$ cat src/rtl/fp_norm_ctrl.sv
// Floating-point mantissa normalizer: leading-zero count, exponent-clamped left shift,
// and a valid/ready handshake around a four-state control FSM.

module fp_lshift #(
    parameter int SHIFTWIDTH = 5,
    parameter int DATAWIDTH  = 23
) (
    input  logic [DATAWIDTH-1:0]  val,
    input  logic [SHIFTWIDTH-1:0] count,
    output logic [DATAWIDTH-1:0]  result
);

    // Logarithmic barrel shifter: stage g shifts by 2**g when count[g] is set.
    logic [DATAWIDTH-1:0] stage [SHIFTWIDTH+1];

    assign stage[0] = val;

    for (genvar g = 0; g < SHIFTWIDTH; g++) begin : g_stage
        assign stage[g+1] = count[g] ? (stage[g] << (2**g)) : stage[g];
    end

    assign result = stage[SHIFTWIDTH];

endmodule

module fp_norm_ctrl #(
    parameter int DATAWIDTH  = 23,
    parameter int SHIFTWIDTH = 5,
    parameter int EXPWIDTH   = 8
) (
    input  logic                 clk,
    input  logic                 rst_n,
    input  logic                 in_valid,
    output logic                 in_ready,
    input  logic [DATAWIDTH-1:0] in_mant,
    input  logic [EXPWIDTH-1:0]  in_exp,
    output logic                 out_valid,
    input  logic                 out_ready,
    output logic [DATAWIDTH-1:0] out_mant,
    output logic [EXPWIDTH-1:0]  out_exp,
    output logic                 out_zero,
    output logic                 out_denorm,
    output logic                 busy
);

    typedef enum logic [1:0] {IDLE, LZC, SHIFT, HOLD} state_t;

    state_t                state_q, state_d;

    logic [DATAWIDTH-1:0]  mant_q, mant_d;
    logic [EXPWIDTH-1:0]   exp_q, exp_d;
    logic [SHIFTWIDTH-1:0] sh_q, sh_d;
    logic                  denorm_q, denorm_d;
    logic                  zero_q, zero_d;

    logic [DATAWIDTH-1:0]  out_mant_q, out_mant_d;
    logic [EXPWIDTH-1:0]   out_exp_q, out_exp_d;
    logic                  out_zero_q, out_zero_d;
    logic                  out_denorm_q, out_denorm_d;

    logic [SHIFTWIDTH-1:0] lz;
    logic [DATAWIDTH-1:0]  shift_result;

    fp_lshift #(
        .SHIFTWIDTH (SHIFTWIDTH),
        .DATAWIDTH  (DATAWIDTH)
    ) u_lshift (
        .val    (mant_q),
        .count  (sh_q),
        .result (shift_result)
    );

    // NOTE: sequential state uses non-blocking assignments so every flop samples pre-edge values.
    always_ff @(posedge clk or negedge rst_n) begin
        if (!rst_n) begin
            state_q <= IDLE;
        end else begin
            state_q <= state_d;
        end
    end

    // NOTE: every combinational output gets a default first so no latch is inferred.
    always_comb begin
        state_d = state_q;
        case (state_q)
            IDLE:    if (in_valid) state_d = LZC;
            LZC:     state_d = SHIFT;
            SHIFT:   state_d = HOLD;
            HOLD:    if (out_ready) state_d = IDLE;
            default: state_d = IDLE;
        endcase
    end

    always_comb begin
        in_ready  = (state_q == IDLE);
        out_valid = (state_q == HOLD);
        busy      = (state_q != IDLE);
    end

    // Priority search from the MSB; a zero mantissa leaves lz at 0 and is flagged separately.
    always_comb begin
        logic found;
        lz    = '0;
        found = 1'b0;
        for (int i = DATAWIDTH - 1; i >= 0; i--) begin
            if (!found && mant_q[i]) begin
                lz    = SHIFTWIDTH'(DATAWIDTH - 1 - i);
                found = 1'b1;
            end
        end
    end

    always_comb begin
        mant_d       = mant_q;
        exp_d        = exp_q;
        sh_d         = sh_q;
        denorm_d     = denorm_q;
        zero_d       = zero_q;
        out_mant_d   = out_mant_q;
        out_exp_d    = out_exp_q;
        out_zero_d   = out_zero_q;
        out_denorm_d = out_denorm_q;
        case (state_q)
            IDLE: begin
                if (in_valid) begin
                    mant_d = in_mant;
                    exp_d  = in_exp;
                end
            end
            LZC: begin
                zero_d = (mant_q == '0);
                if (mant_q == '0) begin
                    sh_d     = '0;
                    denorm_d = 1'b0;
                end else if (int'(lz) > int'(exp_q)) begin
                    // Exponent runs out before the leading one reaches the MSB.
                    sh_d     = SHIFTWIDTH'(exp_q);
                    denorm_d = 1'b1;
                end else begin
                    sh_d     = lz;
                    denorm_d = 1'b0;
                end
            end
            SHIFT: begin
                out_mant_d   = shift_result;
                out_exp_d    = zero_q ? '0 : exp_q - EXPWIDTH'(sh_q);
                out_zero_d   = zero_q;
                out_denorm_d = denorm_q;
            end
            default: ;
        endcase
    end

    // NOTE: captured operand and result registers are reset so an aborted operand leaves no trace.
    always_ff @(posedge clk or negedge rst_n) begin
        if (!rst_n) begin
            mant_q       <= '0;
            exp_q        <= '0;
            sh_q         <= '0;
            denorm_q     <= 1'b0;
            zero_q       <= 1'b0;
            out_mant_q   <= '0;
            out_exp_q    <= '0;
            out_zero_q   <= 1'b0;
            out_denorm_q <= 1'b0;
        end else begin
            mant_q       <= mant_d;
            exp_q        <= exp_d;
            sh_q         <= sh_d;
            denorm_q     <= denorm_d;
            zero_q       <= zero_d;
            out_mant_q   <= out_mant_d;
            out_exp_q    <= out_exp_d;
            out_zero_q   <= out_zero_d;
            out_denorm_q <= out_denorm_d;
        end
    end

    assign out_mant   = out_mant_q;
    assign out_exp    = out_exp_q;
    assign out_zero   = out_zero_q;
    assign out_denorm = out_denorm_q;

endmodule

$ cat config.mk
export PLATFORM = ihp-sg13g2
export DESIGN_NAME = fp_norm_ctrl
export DESIGN_NICKNAME = d
export VERILOG_FILES = /design/src/rtl/fp_norm_ctrl.sv
export SDC_FILE = /design/constraint.sdc
export NUM_CORES = 1
export LEC_CHECK = 0
export BUFFER_PORTS_ARGS = -buffer_cell sg13g2_buf_2
export CORE_UTILIZATION = 53
export CTS_BUF_LIST = sg13g2_buf_16
export CTS_CLUSTER_SIZE = 6
export DETAILED_ROUTE_END_ITERATION = 12
export PLACE_DENSITY = 0.79
export SYNTH_ARGS = -nofsm -noshare
export SYNTH_HDL_FRONTEND = slang
export SYNTH_SLANG_ARGS = --single-unit
$ cat constraint.sdc
create_clock -name clk -period 1.6 [get_ports clk]
set_clock_uncertainty 0.2 [all_clocks]
set_input_delay 0.32 -clock clk [delete_from_list [all_inputs] [get_ports clk]]
set_output_delay 0.32 -clock clk [all_outputs]
set_load 0.005 [all_outputs]
* After elaboration in Yosys (flattened, before gate mapping)
Cells that the tools add are included.
** Storage, ports and cells
- Flip-flop bits (word level) :: 73
- Input bits :: 35
- Output and inout port bits :: 36
- Logic and storage cells :: 123
** Cells by class
- Add/sub/neg operators :: 1
- $lt $le $gt $ge :: 1
- Eq/ne operators :: 5
- Mux-type cells :: 57
- Reductions and logical operators :: 49
** Operators with widths (count)
- $mux 23 :: 5
- $mux 5 :: 22
- $mux 1 :: 25
- $logic_not 23->1 :: 1
- $logic_and 1x1->1 :: 22
- $logic_not 1->1 :: 22
- $gt 5x8->1 :: 1
- $mux 8 :: 1
- $pmux 2 s4 :: 1
- $sub 8x5->8 :: 1
- $mux 2 :: 3
- $eq 2x2->1 const B :: 2
- $reduce_and 2->1 :: 2
- $eq 2x1->1 const B :: 1
- $logic_not 2->1 :: 1
- $ne 2x1->1 const B :: 1
- $ne 2x2->1 const B :: 1
- $reduce_bool 2->1 :: 1

* Depth between registers and ports, before layout
Gate-level depths: netlist (run 1).
- Word-level depth :: 70
- Mapped depth :: 10

* Modules after synthesis
From an unflattened synthesis (run 1), not the netlist that was laid out.
** Second synthesis, totals
- Cells, all modules :: 444
- Area total of the unflattened synthesis :: 8489.2 um^2
** By module, submodules not included
- fp_norm_ctrl :: times used 1, cells an instance 318, area each 6397.4 um^2, sequential area each 3576.2 um^2
- fp_lshift :: times used 1, cells an instance 126, area each 2091.8 um^2, sequential area each 0.0 um^2

* Worst setup path after synthesis (run 1)
No wires, ideal clock.
- Kind :: register -> register
- Start :: register mant_q[17]
- End :: register sh_q[0]
- Arrival time :: 1.335 ns
- Data required time :: 1.283 ns
- Setup slack :: -0.052 ns
- Cell stages (with the launch flop) :: 10
- Period minus slack after synthesis :: 1.652 ns
- Path through :: dfrbpq_1 -> buf_8 -> nor4_2 -> nand4_1 -> nor4_1 -> nor4_1 -> a221oi_1 -> nor3_2 -> o21ai_1 -> nand2b_1
** On the way
- Longest elaborated chain between the ends :: 56
** RTL lines
- start: declaration :: line 50 : logic [DATAWIDTH-1:0] mant_q, mant_d;
- start signal: assignment :: line 167 : mant_q <= mant_d;
- $logic_and 1x1->1 :: line 106 : if (!found && mant_q[i]) begin
- $mux 1 :: line 106
- $logic_not 1->1 :: line 106
- $logic_and 1x1->1 :: line 106
- $mux 1 :: line 106
- $logic_not 1->1 :: line 106
- $logic_and 1x1->1 :: line 106
- $mux 1 :: line 106
- [40 not listed]
- $logic_and 1x1->1 :: line 106
- $mux 1 :: line 106
- $logic_not 1->1 :: line 106
- $logic_and 1x1->1 :: line 106
- $mux 5 :: line 106
- $gt 5x8->1 :: line 135 : end else if (int'(lz) > int'(exp_q)) begin
- $mux 5 :: line 135
- $mux 5 (*) :: line 132 : if (mant_q == '0) begin
- end signal: assignment :: line 159 : sh_q <= '0;
- end signal: assignment :: line 169 : sh_q <= sh_d;
- end: declaration :: line 52 : logic [SHIFTWIDTH-1:0] sh_q, sh_d;
Every way passes the cells marked *; elsewhere a longest branch is shown, timed or not.
A chain may end at the register's enable or synchronous reset.

* Worst setup path after layout (run 1)
- Start :: register mant_q[18]
- End :: register sh_q[0]
** On the way
- Longest elaborated chain between the ends :: 59
** RTL lines (line)
- $logic_and 1x1->1 :: 106
- $mux 1 :: 106
- $logic_not 1->1 :: 106
- $logic_and 1x1->1 :: 106
- $mux 1 :: 106
- $logic_not 1->1 :: 106
- $logic_and 1x1->1 :: 106
- $mux 1 :: 106
- [43 not listed]
- $logic_and 1x1->1 :: 106
- $mux 1 :: 106
- $logic_not 1->1 :: 106
- $logic_and 1x1->1 :: 106
- $mux 5 :: 106
- $gt 5x8->1 :: 135
- $mux 5 :: 135
- $mux 5 (*) :: 132
Marks and branches as above.

==> reports/results.ini, run 1 <==
[run_status]
status=complete, but fails checks
violations=max-fanout violations, negative setup slack

[yosys]
syn_nets=529
synth_top_area_cell=dfrbpq_1
ys_top_cells_by_area=dfrbpq_1 (43%), mux2_1 (18%), o21ai_1 (6.4%), nand2_1 (4.9%), buf_8 (2.9%)
yosysSeqAreaShare=0.433
yosys-top-cells-count=mux2_1 (81), dfrbpq_1 (73), o21ai_1 (58), nand2_1 (56), buf_1 (31)
syn_avg_cell_area_um2=16.7
ys_ff_latch=73
synthDominantCellAreaShare=0.433
syn_area_um2=8260
yosysWarnings=1
synth_ff_type=dfrbpq_1
synth_cell_types=31
netlist_instances=494
yosysMostFrequentCell=mux2_1

[die]
num_tap_cells=0
core_area_um2=15000
die_w_um=160
ioPinCount=71
initial_core_util=0.549
die_h_um=160
rows=32
die-area_um2=25500

[place]
placement.cell_area_um2=9010
post-dp-hpwl_um=13000
port_buffers=70
gp_congestion=0.540
placed_cells=604

[critical_path]
cp_slowest_cell=dfrbpq_2
cp-end-kind=flip-flop
critPathBufInv=2
start_kind=flip-flop
cp_slowest_stage_delay_ns=0.19
crit_family=simple AND/OR/NAND/NOR gates
reg2reg_from=mant_q[18]$_DFFE_PN0P_
crit_type=reg -> reg
cp-startpoint=mant_q[18]$_DFFE_PN0P_
arrival_ns=1.57
crit_top_cell=nor4_2
worstPathMaxFanout=3
required_ns=1.50
crit_chain=nor4_2 > buf_2 > nand3_1 > buf_2 > nor4_2 > nor4_2 > a221oi_1 > nor3_2 > o21ai_1 > nand2b_1

[pwr]
vdd_ir_drop_max_v=0.0159
power_leakage_uw=0.390
power_density_nw_per_um2=1070

[timing]
report.final.slew_viol_count=0
fin_ws_ns=-0.0651
min_period_over_period=1.04
drv_fanout=1
max_freq_mhz=601
setup_viol=4
fin_crit_ns=1.67
tightest_slew_ns=0.369
finalHoldViolations=0
slew_headroom=0.853
rsz0062_at_grt=true

[final_layout]
drive_above_1_share=0.213
fin_cells=638
design_area_um2=10000
nets=668
area_delta_synth_final_pct=21.5
antenna_cells=0

[detailed_routing]
drt.antenna.violating_nets=0
first_pass_iters=4
drtIter0Drc=319
num_vias=4075
drc=0
via_per_inst=6.39
wl_per_cell_um=26.4
wl_um=16800

[grt]
antenna_found_initial=0
grt_pass1_vias=4124
grt_start_max_net_pins=17
grt_pass1_wl_um=26200
grt-ovfl-total=0
grt_use_total=0.0888

[min_path]
worstHoldStart=out_ready
hp-class=in -> reg

[cts]
clk_path_buf_depth=2
cts_tree=built
clk_latency_ns=0.22
cts_hold_buf=0
cts_inserted_buffers=17
clockRootBuffer=buf_16
cts_max_level=4
clk_pin_slew_ns=0.02
cts_sinks=73

[flow_run]
max_cap_viol_count=0

## layer usage
layer / GRT usage / wire length (µm) / vias up
Metal2: 0.225 / 8560 / 1883
Metal3: 0.138 / 7370 / 131
Metal1: - / - / 2061
Metal4: 0.00302 / 902 / 0
Metal5: 0 / 0 / -
## final timing paths
| path | depth (start not counted) | to | slack [ns] |
|---|---|---|---|
| max | 10 | sh_q[0]$_DFFE_PN0P_ | -0.07 |
| max in group asynchronous | 3 | out_mant[19]$_DFFE_PN0P_ | 0.66 |
| min reg2reg | 2 | out_mant[20]$_DFFE_PN0P_ | 0.09 |
| max reg2reg | 10 | sh_q[0]$_DFFE_PN0P_ | -0.07 |
| min in group asynchronous | 1 | exp_q[3]$_DFFE_PN0P_ | 0.12 |
| min | 2 | state_q[0]$_DFFE_PN0P_ | 0.06 |
## logic make-up (layout without fill, tap and decap cells)
| kind of cell | after synthesis | in the layout | share of synthesized area |
|---|---|---|---|
| buffers and inverters | 74 | 218 | 0.0835 |
| and+or+nand+nor | 155 | 155 | 0.167 |
| muxes | 84 | 84 | 0.185 |
| xor gates and xnor gates | 8 | 8 | 0.0141 |
| DFF | 73 | 73 | 0.433 |
| AOI/OAI and AO/OA | 100 | 100 | 0.117 |
## state kept, by name, summed over array words and instances, names as in the netlist
name	cells
denorm_q	1
out_denorm	1
out_mant	23
zero_q	1
exp_q	8
state_q	2
out_exp	8
mant_q	23
sh_q	5
out_zero	1
## power breakdown
group	internal (µW)	switching, µW
combinational	2210	2310
clock	1540	622
sequential	3640	412
total	7400	3340
## metrics by stage
| stage | hold WS, ns | utilization | setup WS, ns | setup TNS, ns | total power (µW) |
|---|---|---|---|---|---|
| finish | 0.0576 | 0.667 | -0.0651 | -0.162 | 10700 |
| global route | 0.0386 | 0.667 | -0.120 | -0.396 | 11400 |
| CTS | 0.0449 | 0.660 | -0.0107 | -0.0174 | 10600 |
| detailed placement | 0.0789 | 0.599 | -0.0736 | -0.143 | 8360 |
| global placement | 0.0708 | 0.599 | 0.0222 | 0 | 8190 |
| floorplan | 0.0699 | - | -0.0134 | -0.0316 | 7290 |
## placed cells by master, fill, tap and decap left out, drive strengths merged, types with 3 or more instances in the layout
master	netlist	final
a21oi	17	17
or4	3	3
buf	47	184
o21ai	58	58
nand2b	10	10
nor2b	9	9
or2	6	6
mux2	84	84
nor4	12	12
dfrbpq	73	73
nor3	12	12
a22oi	19	19
nand3	7	7
inv	27	34
and2	5	5
xnor2	6	6
nor2	25	25
nand2	56	56
nand4	9	9
a21o	4	4
## final cells by class
class	count	area, µm²
Clock buffer	17	771
Clock inverter	7	38.1
Timing Repair Buffer	167	1400
Multi-Input combinational cell	347	4080
Sequential cell	73	3590
Inverter	27	147
Fill cell	720	5010
## what timing repair did
item,CTS,global route
gates resized for setup,9,21
pin swaps,4,14
setup endpoints to repair,3,19
setup buffers,5,5
No activity file was read; power rests on OpenSTA's default activity.
==> run 2, diff against run 1 <==
CTS_BUF_LIST = default   (was sg13g2_buf_16)
==> run 2 against run 1 <==
  * The run still ends with max-fanout violations, negative setup slack unresolved
  * Worst hold slack improved by 0.028 ns
  * Sequential power about the same
  * Wire length increased by 1.2%
  * Global-route usage increased by 0.15 points
  * Largest cell class unchanged
==> reports/results.ini, run 2 (synthesis results as in run 1) <==
[final_layout]
nFillCells=705  ; -2.1%
final_cell_mix=buf_2 (84), buf_1 (84), mux2_1 (81)
area_delta_synth_final_pct=23.8
antenna_cells=0  ; unchanged
nets=706  ; +5.7%
drive_above_1_share=0.197  ; -0.0164
multi_input_area_um2=4080  ; unchanged
fin_cells=676  ; +6.0%
seq_area_um2=3580  ; -0.10%

[critical_path]
crit_family=simple AND/OR/NAND/NOR gates
critPathBufInv=1  ; -1
cp_slowest_stage_delay_ns=0.19  ; about the same
start_kind=flip-flop
crit_chain=nor4_2 > nand4_1 > buf_2 > nor4_2 > nor4_2 > a221oi_1 > nor3_2 > o21ai_1 > nand2b_1
crit_top_cell=nor4_2
cp-startpoint=mant_q[17]$_DFFE_PN0P_
worstPathMaxFanout=4  ; +1
cp_num_cells=9  ; -1
arrival_ns=1.72  ; +0.15 ns
required_ns=1.62  ; +0.12 ns
crit_type=reg -> reg
cp-end-kind=flip-flop
reg2reg_depth=9  ; -1
reg2reg_from=mant_q[17]$_DFFE_PN0P_
cp_slowest_cell=dfrbpq_2

[grt]
grt-ovfl-total=0  ; unchanged
grt_use_total=0.0903  ; +0.00154
grt_start_max_net_pins=17  ; unchanged
grt_pass1_wl_um=26900  ; +2.7%
antenna_found_initial=0  ; unchanged
grt_pass1_vias=4253  ; +3.1%

[timing]
setup_viol=4  ; unchanged
rsz0062_at_grt=true
min_period_over_period=1.06  ; +0.0215
fin_ws_ns=-0.0995  ; -0.0344 ns
fin_crit_ns=1.70  ; +0.0344 ns
drv_fanout=1  ; unchanged
max_freq_mhz=588  ; -2.0%
finalHoldViolations=0  ; unchanged
tightest_slew_ns=0.359  ; -0.0102 ns
report.final.slew_viol_count=0  ; unchanged
slew_headroom=0.857  ; +0.00406

[detailed_routing]
drt.antenna.violating_nets=0  ; unchanged
wl_per_cell_um=25.2  ; -4.5%
num_vias=4177  ; +2.5%
via_per_inst=6.18  ; -3.3%
first_pass_iters=4  ; unchanged
drtIter0Drc=268  ; -16%
drc=0  ; unchanged
wl_um=17000  ; +1.2%

[die]
initial_core_util=0.549  ; unchanged
num_tap_cells=0  ; unchanged
die-area_um2=25500  ; unchanged
rows=32  ; unchanged
die_w_um=160  ; unchanged
core_area_um2=15000  ; unchanged
ioPinCount=71  ; unchanged
die_h_um=160  ; unchanged

[cts]
cts_sinks=73  ; unchanged
cts_max_level=4  ; unchanged
clk_path_buf_depth=2  ; unchanged
cts_tree=built
clk_latency_ns=0.34  ; +0.12 ns
clk_pin_slew_ns=0.03  ; about the same
clockRootBuffer=buf_4
cts_inserted_buffers=17  ; unchanged

[pwr]
power_leakage_uw=0.378  ; -2.9%
vdd_ir_drop_max_v=0.0193  ; +21%
power_density_nw_per_um2=965  ; -9.9%

[place]
port_buffers=70  ; unchanged
post-dp-hpwl_um=13000  ; unchanged
gp_congestion=0.540  ; unchanged
dp_slack_ns=-0.0736  ; unchanged
placed_cells=604  ; unchanged

[flow_run]
max_cap_viol_count=0  ; unchanged

[min_path]
whs_path_depth=2  ; unchanged
hp-class=reg -> reg
worstHoldStart=out_mant[3]$_DFFE_PN0P_

[run_status]
status=complete, but fails checks
violations=max-fanout violations, negative setup slack

## run 2: cell types whose count changed in the layout (fill, tap and decap cells not counted), sizes merged
cell and change:
dlygate4sd3 +34, buf +4
## run 2: worst min-delay path, stage by stage (launching register included)
cell      delay, ns
dfrbpq_1       0.18
nand2_1        0.04
o21ai_1        0.04
## run 2: metal layers
layer / wire length, µm / track usage / vias up
Metal1: - / - / 2134
Metal2: 8790 / 0.231 / 1887
Metal3: 7310 / 0.138 / 154
Metal4: 925 / 0.00444 / 2
Metal5: 4 / 0 / -
## run 2: what timing repair did
action                                  in CTS  in global routing
hold buffers                                34                  0
pin swaps                                    3                  9
hold endpoints to repair                    35                  0
endpoints found under the setup margin       3                 17
setup buffers                                8                  6
resized for setup                            7                 21
## run 2: path summary, 6_finish.rpt
path	endpoint	slack [ns]
worst max-delay path	sh_q[0]$_DFFE_PN0P_	-0.1
worst min-delay path	out_mant[3]$_DFFE_PN0P_	0.09
worst max register to register	sh_q[0]$_DFFE_PN0P_	-0.1
worst min register to register	out_mant[3]$_DFFE_PN0P_	0.09
max in group asynchronous	out_mant[19]$_DFFE_PN0P_	0.41
min in group asynchronous	exp_q[4]$_DFFE_PN0P_	0.36
## run 2: metrics by stage
| step | hold slack [ns] | power [µW] | area (µm²) | utilization | TNS (ns) |
|---|---|---|---|---|---|
| 6_report | 0.0857 | 9870 | 10200 | 0.680 | -0.350 |
| 3_3_place_gp | 0.0708 | 8190 | 9010 | 0.599 | 0 |
| 2_1_floorplan | 0.0699 | 7290 | 8260 | - | -0.0316 |
| 3_5_place_dp | 0.0789 | 8360 | 9010 | 0.599 | -0.143 |
| 4_1_cts | 0.0887 | 9740 | 10100 | 0.672 | -0.0352 |
| 5_1_grt | 0.107 | 10500 | 10200 | 0.680 | -0.610 |
## run 2: power breakdown
part | switching, µW | total [µW] | internal [µW]
clock | 500 | 1270 | 766
sequential | 412 | 4040 | 3630
combinational | 2290 | 4560 | 2270
## run 2: final cells by class
cell class,count,area share
multi-input combinational,347,0.399
sequential,73,0.350
timing repair buffer,205,0.194
clock buffer,17,0.0383
inverter,27,0.0146
clock inverter,7,0.00373
==> run 3, diff against run 2 <==
CORE_UTILIZATION = 58   (was 53)
PLACE_DENSITY = 0.82   (was 0.79)
TNS_END_PERCENT = 100   (was default)
clock period = 1.8 ns   (was 1.6 ns; I/O delays follow)
==> run 3 against run 2 <==
  * Die area is 6.8% lower
  * Sequential share of layout area increased by 0.86 points
  * The run ends with max-fanout violations unresolved
  * Via count is essentially flat
==> reports/results.ini, run 3 (synthesis results as in run 1) <==
[run_status]
status=complete, but fails checks
violations=max-fanout violations

[timing]
tightest_slew_ns=0.319  ; -0.0395 ns
slew_headroom=0.873  ; +0.0158
fin_crit_ns=1.76  ; +0.0638 ns
max_freq_mhz=567  ; -3.6%
finalHoldViolations=0  ; unchanged
rsz0062_at_grt=true
finalSetupTns_ns=0  ; +0.350 ns
drv_fanout=1  ; unchanged
min_period_over_period=0.980  ; -0.0826
setup_viol=0  ; -4
report.final.slew_viol_count=0  ; unchanged

[die]
ioPinCount=71  ; unchanged
die-area_um2=23800  ; -6.8%
rows=31  ; -3.1%
initial_core_util=0.592  ; +0.0428
num_tap_cells=0  ; unchanged
die_h_um=154  ; -3.4%
die_w_um=154  ; -3.4%
core_area_um2=13900  ; -7.2%

[grt]
grt_pass1_vias=3946  ; -7.2%
grt_start_max_net_pins=17  ; unchanged
grt_use_total=0.0920  ; +0.00170
grt-ovfl-total=0  ; unchanged
antenna_found_initial=0  ; unchanged
grt_pass1_wl_um=25100  ; -6.9%

[cts]
clk_path_buf_depth=2  ; unchanged
clk_latency_ns=0.34  ; about the same
cts_sinks=73  ; unchanged
cts_max_level=4  ; unchanged
cts_inserted_buffers=17  ; unchanged
cts_tree=built
clk_pin_slew_ns=0.03  ; about the same
clockRootBuffer=buf_4

[critical_path]
required_ns=1.83  ; +0.21 ns
crit_type=reg -> reg
worstPathMaxFanout=5  ; +1
arrival_ns=1.79  ; +0.07 ns
start_kind=flip-flop
cp-end-kind=flip-flop

[final_layout]
final_common_cell=mux2_1
post-route-util=0.715  ; +0.0355
nFillCells=612  ; -13%
area_delta_synth_final_pct=20.9
antenna_cells=0  ; unchanged
fin_cells=653  ; -3.4%
multi_input_area_um2=4040  ; -1.2%
seq_area_um2=3580  ; unchanged
drive_above_1_share=0.172  ; -0.0252
design_area_um2=9980  ; -2.4%
nets=683  ; -3.3%
final_cell_mix=mux2_1 (81), buf_2 (73), buf_1 (73)

[pwr]
power_density_nw_per_um2=862  ; -11%
power_leakage_uw=0.326  ; -14%
vdd_ir_drop_max_v=0.0111  ; -42%

[detailed_routing]
route.metal4.wl_um=879  ; -5.0%
wl_metal3_um=6980  ; -4.6%
routedLengthmetal2_um=8860  ; +0.81%
num_vias=4173  ; -0.096%
drtIter0Drc=368  ; +37%
first_pass_iters=5  ; +1
drc=0  ; unchanged
drt.antenna.violating_nets=0  ; unchanged
wl_um=16800  ; -1.6%
via_per_inst=6.39  ; +3.4%
wl_per_cell_um=25.7  ; +1.8%

[place]
post-dp-hpwl_um=12600  ; -2.8%
placement.cell_area_um2=8880  ; -1.4%
placed_cells=587  ; -2.8%
gp_congestion=0.515  ; -4.5%
port_buffers=70  ; unchanged

[min_path]
hp-class=reg -> reg

[flow_run]
max_cap_viol_count=0  ; unchanged

[run 3: cell types whose count changed in the layout (fill, tap and decap cells not counted), moves of 3 or more]
cell	change
buf_2	-11
buf_1	-11
nor4_2	-3
nor4_1	+3
[run 3: stage by stage]
stage / setup slack (ns) / hold slack [ns] / total power [µW]
floorplan: 0.148 / 0.0699 / 6480
global placement: 0.172 / 0.0732 / 7190
detailed placement: -0.0321 / 0.0778 / 7340
CTS: 0.0371 / 0.000225 / 8480
global route: -0.0386 / 0.0978 / 9150
finish: 0.0367 / 0.0858 / 8600
[run 3: final timing paths]
path | startpoint | endpoint | slack [ns] | depth (start not counted)
min in group asynchronous | rst_n | state_q[1]$_DFFE_PN0P_ | 0.39 | 2
worst min-delay path | out_exp[1]$_DFFE_PN0P_ | out_exp[1]$_DFFE_PN0P_ | 0.09 | 2
worst min register to register | out_exp[1]$_DFFE_PN0P_ | out_exp[1]$_DFFE_PN0P_ | 0.09 | 2
worst max-delay path | mant_q[21]$_DFFE_PN0P_ | sh_q[1]$_DFFE_PN0P_ | 0.04 | 9
max in group asynchronous | rst_n | out_mant[17]$_DFFE_PN0P_ | 0.56 | 4
worst max register to register | mant_q[21]$_DFFE_PN0P_ | sh_q[1]$_DFFE_PN0P_ | 0.04 | 9
[run 3: what timing repair did]
item / in CTS / in global routing
hold buffers: 11 / 23
cloned: 0 / 0
gates resized for setup: 0 / 10
setup buffers: 1 / 7
endpoints found under the setup margin: 2 / 4
pin swaps: 1 / 7
endpoints found under the hold margin: 12 / 24
[run 3: power breakdown]
part / total, µW / internal [µW] / switching (µW)
clock: 1120 / 682 / 441
sequential: 3630 / 3230 / 397
combinational: 3850 / 1900 / 1950
total: 8600 / 5810 / 2790
[run 3: cell type report]
class / instances / area share
multi-input combinational: 347 / 0.404
inverter: 27 / 0.0147
clock buffer: 17 / 0.0393
timing repair buffer: 182 / 0.179
clock inverter: 7 / 0.00382
sequential: 73 / 0.359
[run 3: critical path, cell delays in order (launching register included)]
cell	delay (ns)
dfrbpq_2	0.20
nor4_2	0.19
nand4_1	0.25
buf_2	0.15
o21ai_1	0.13
a21oi_2	0.09
nand2b_2	0.16
nand2_1	0.06
nand4_1	0.10
mux2_1	0.12
[run 3: layer usage]
| layer | vias to the layer above | GRT usage | part of all wire |
|---|---|---|---|
| Metal2 | 1900 | 0.238 | 0.53 |
| Metal4 | 4 | 0 | 0.052 |
| Metal3 | 176 | 0.142 | 0.42 |
| Metal5 | - | 0 | 0.0020 |
| Metal1 | 2093 | - | - |
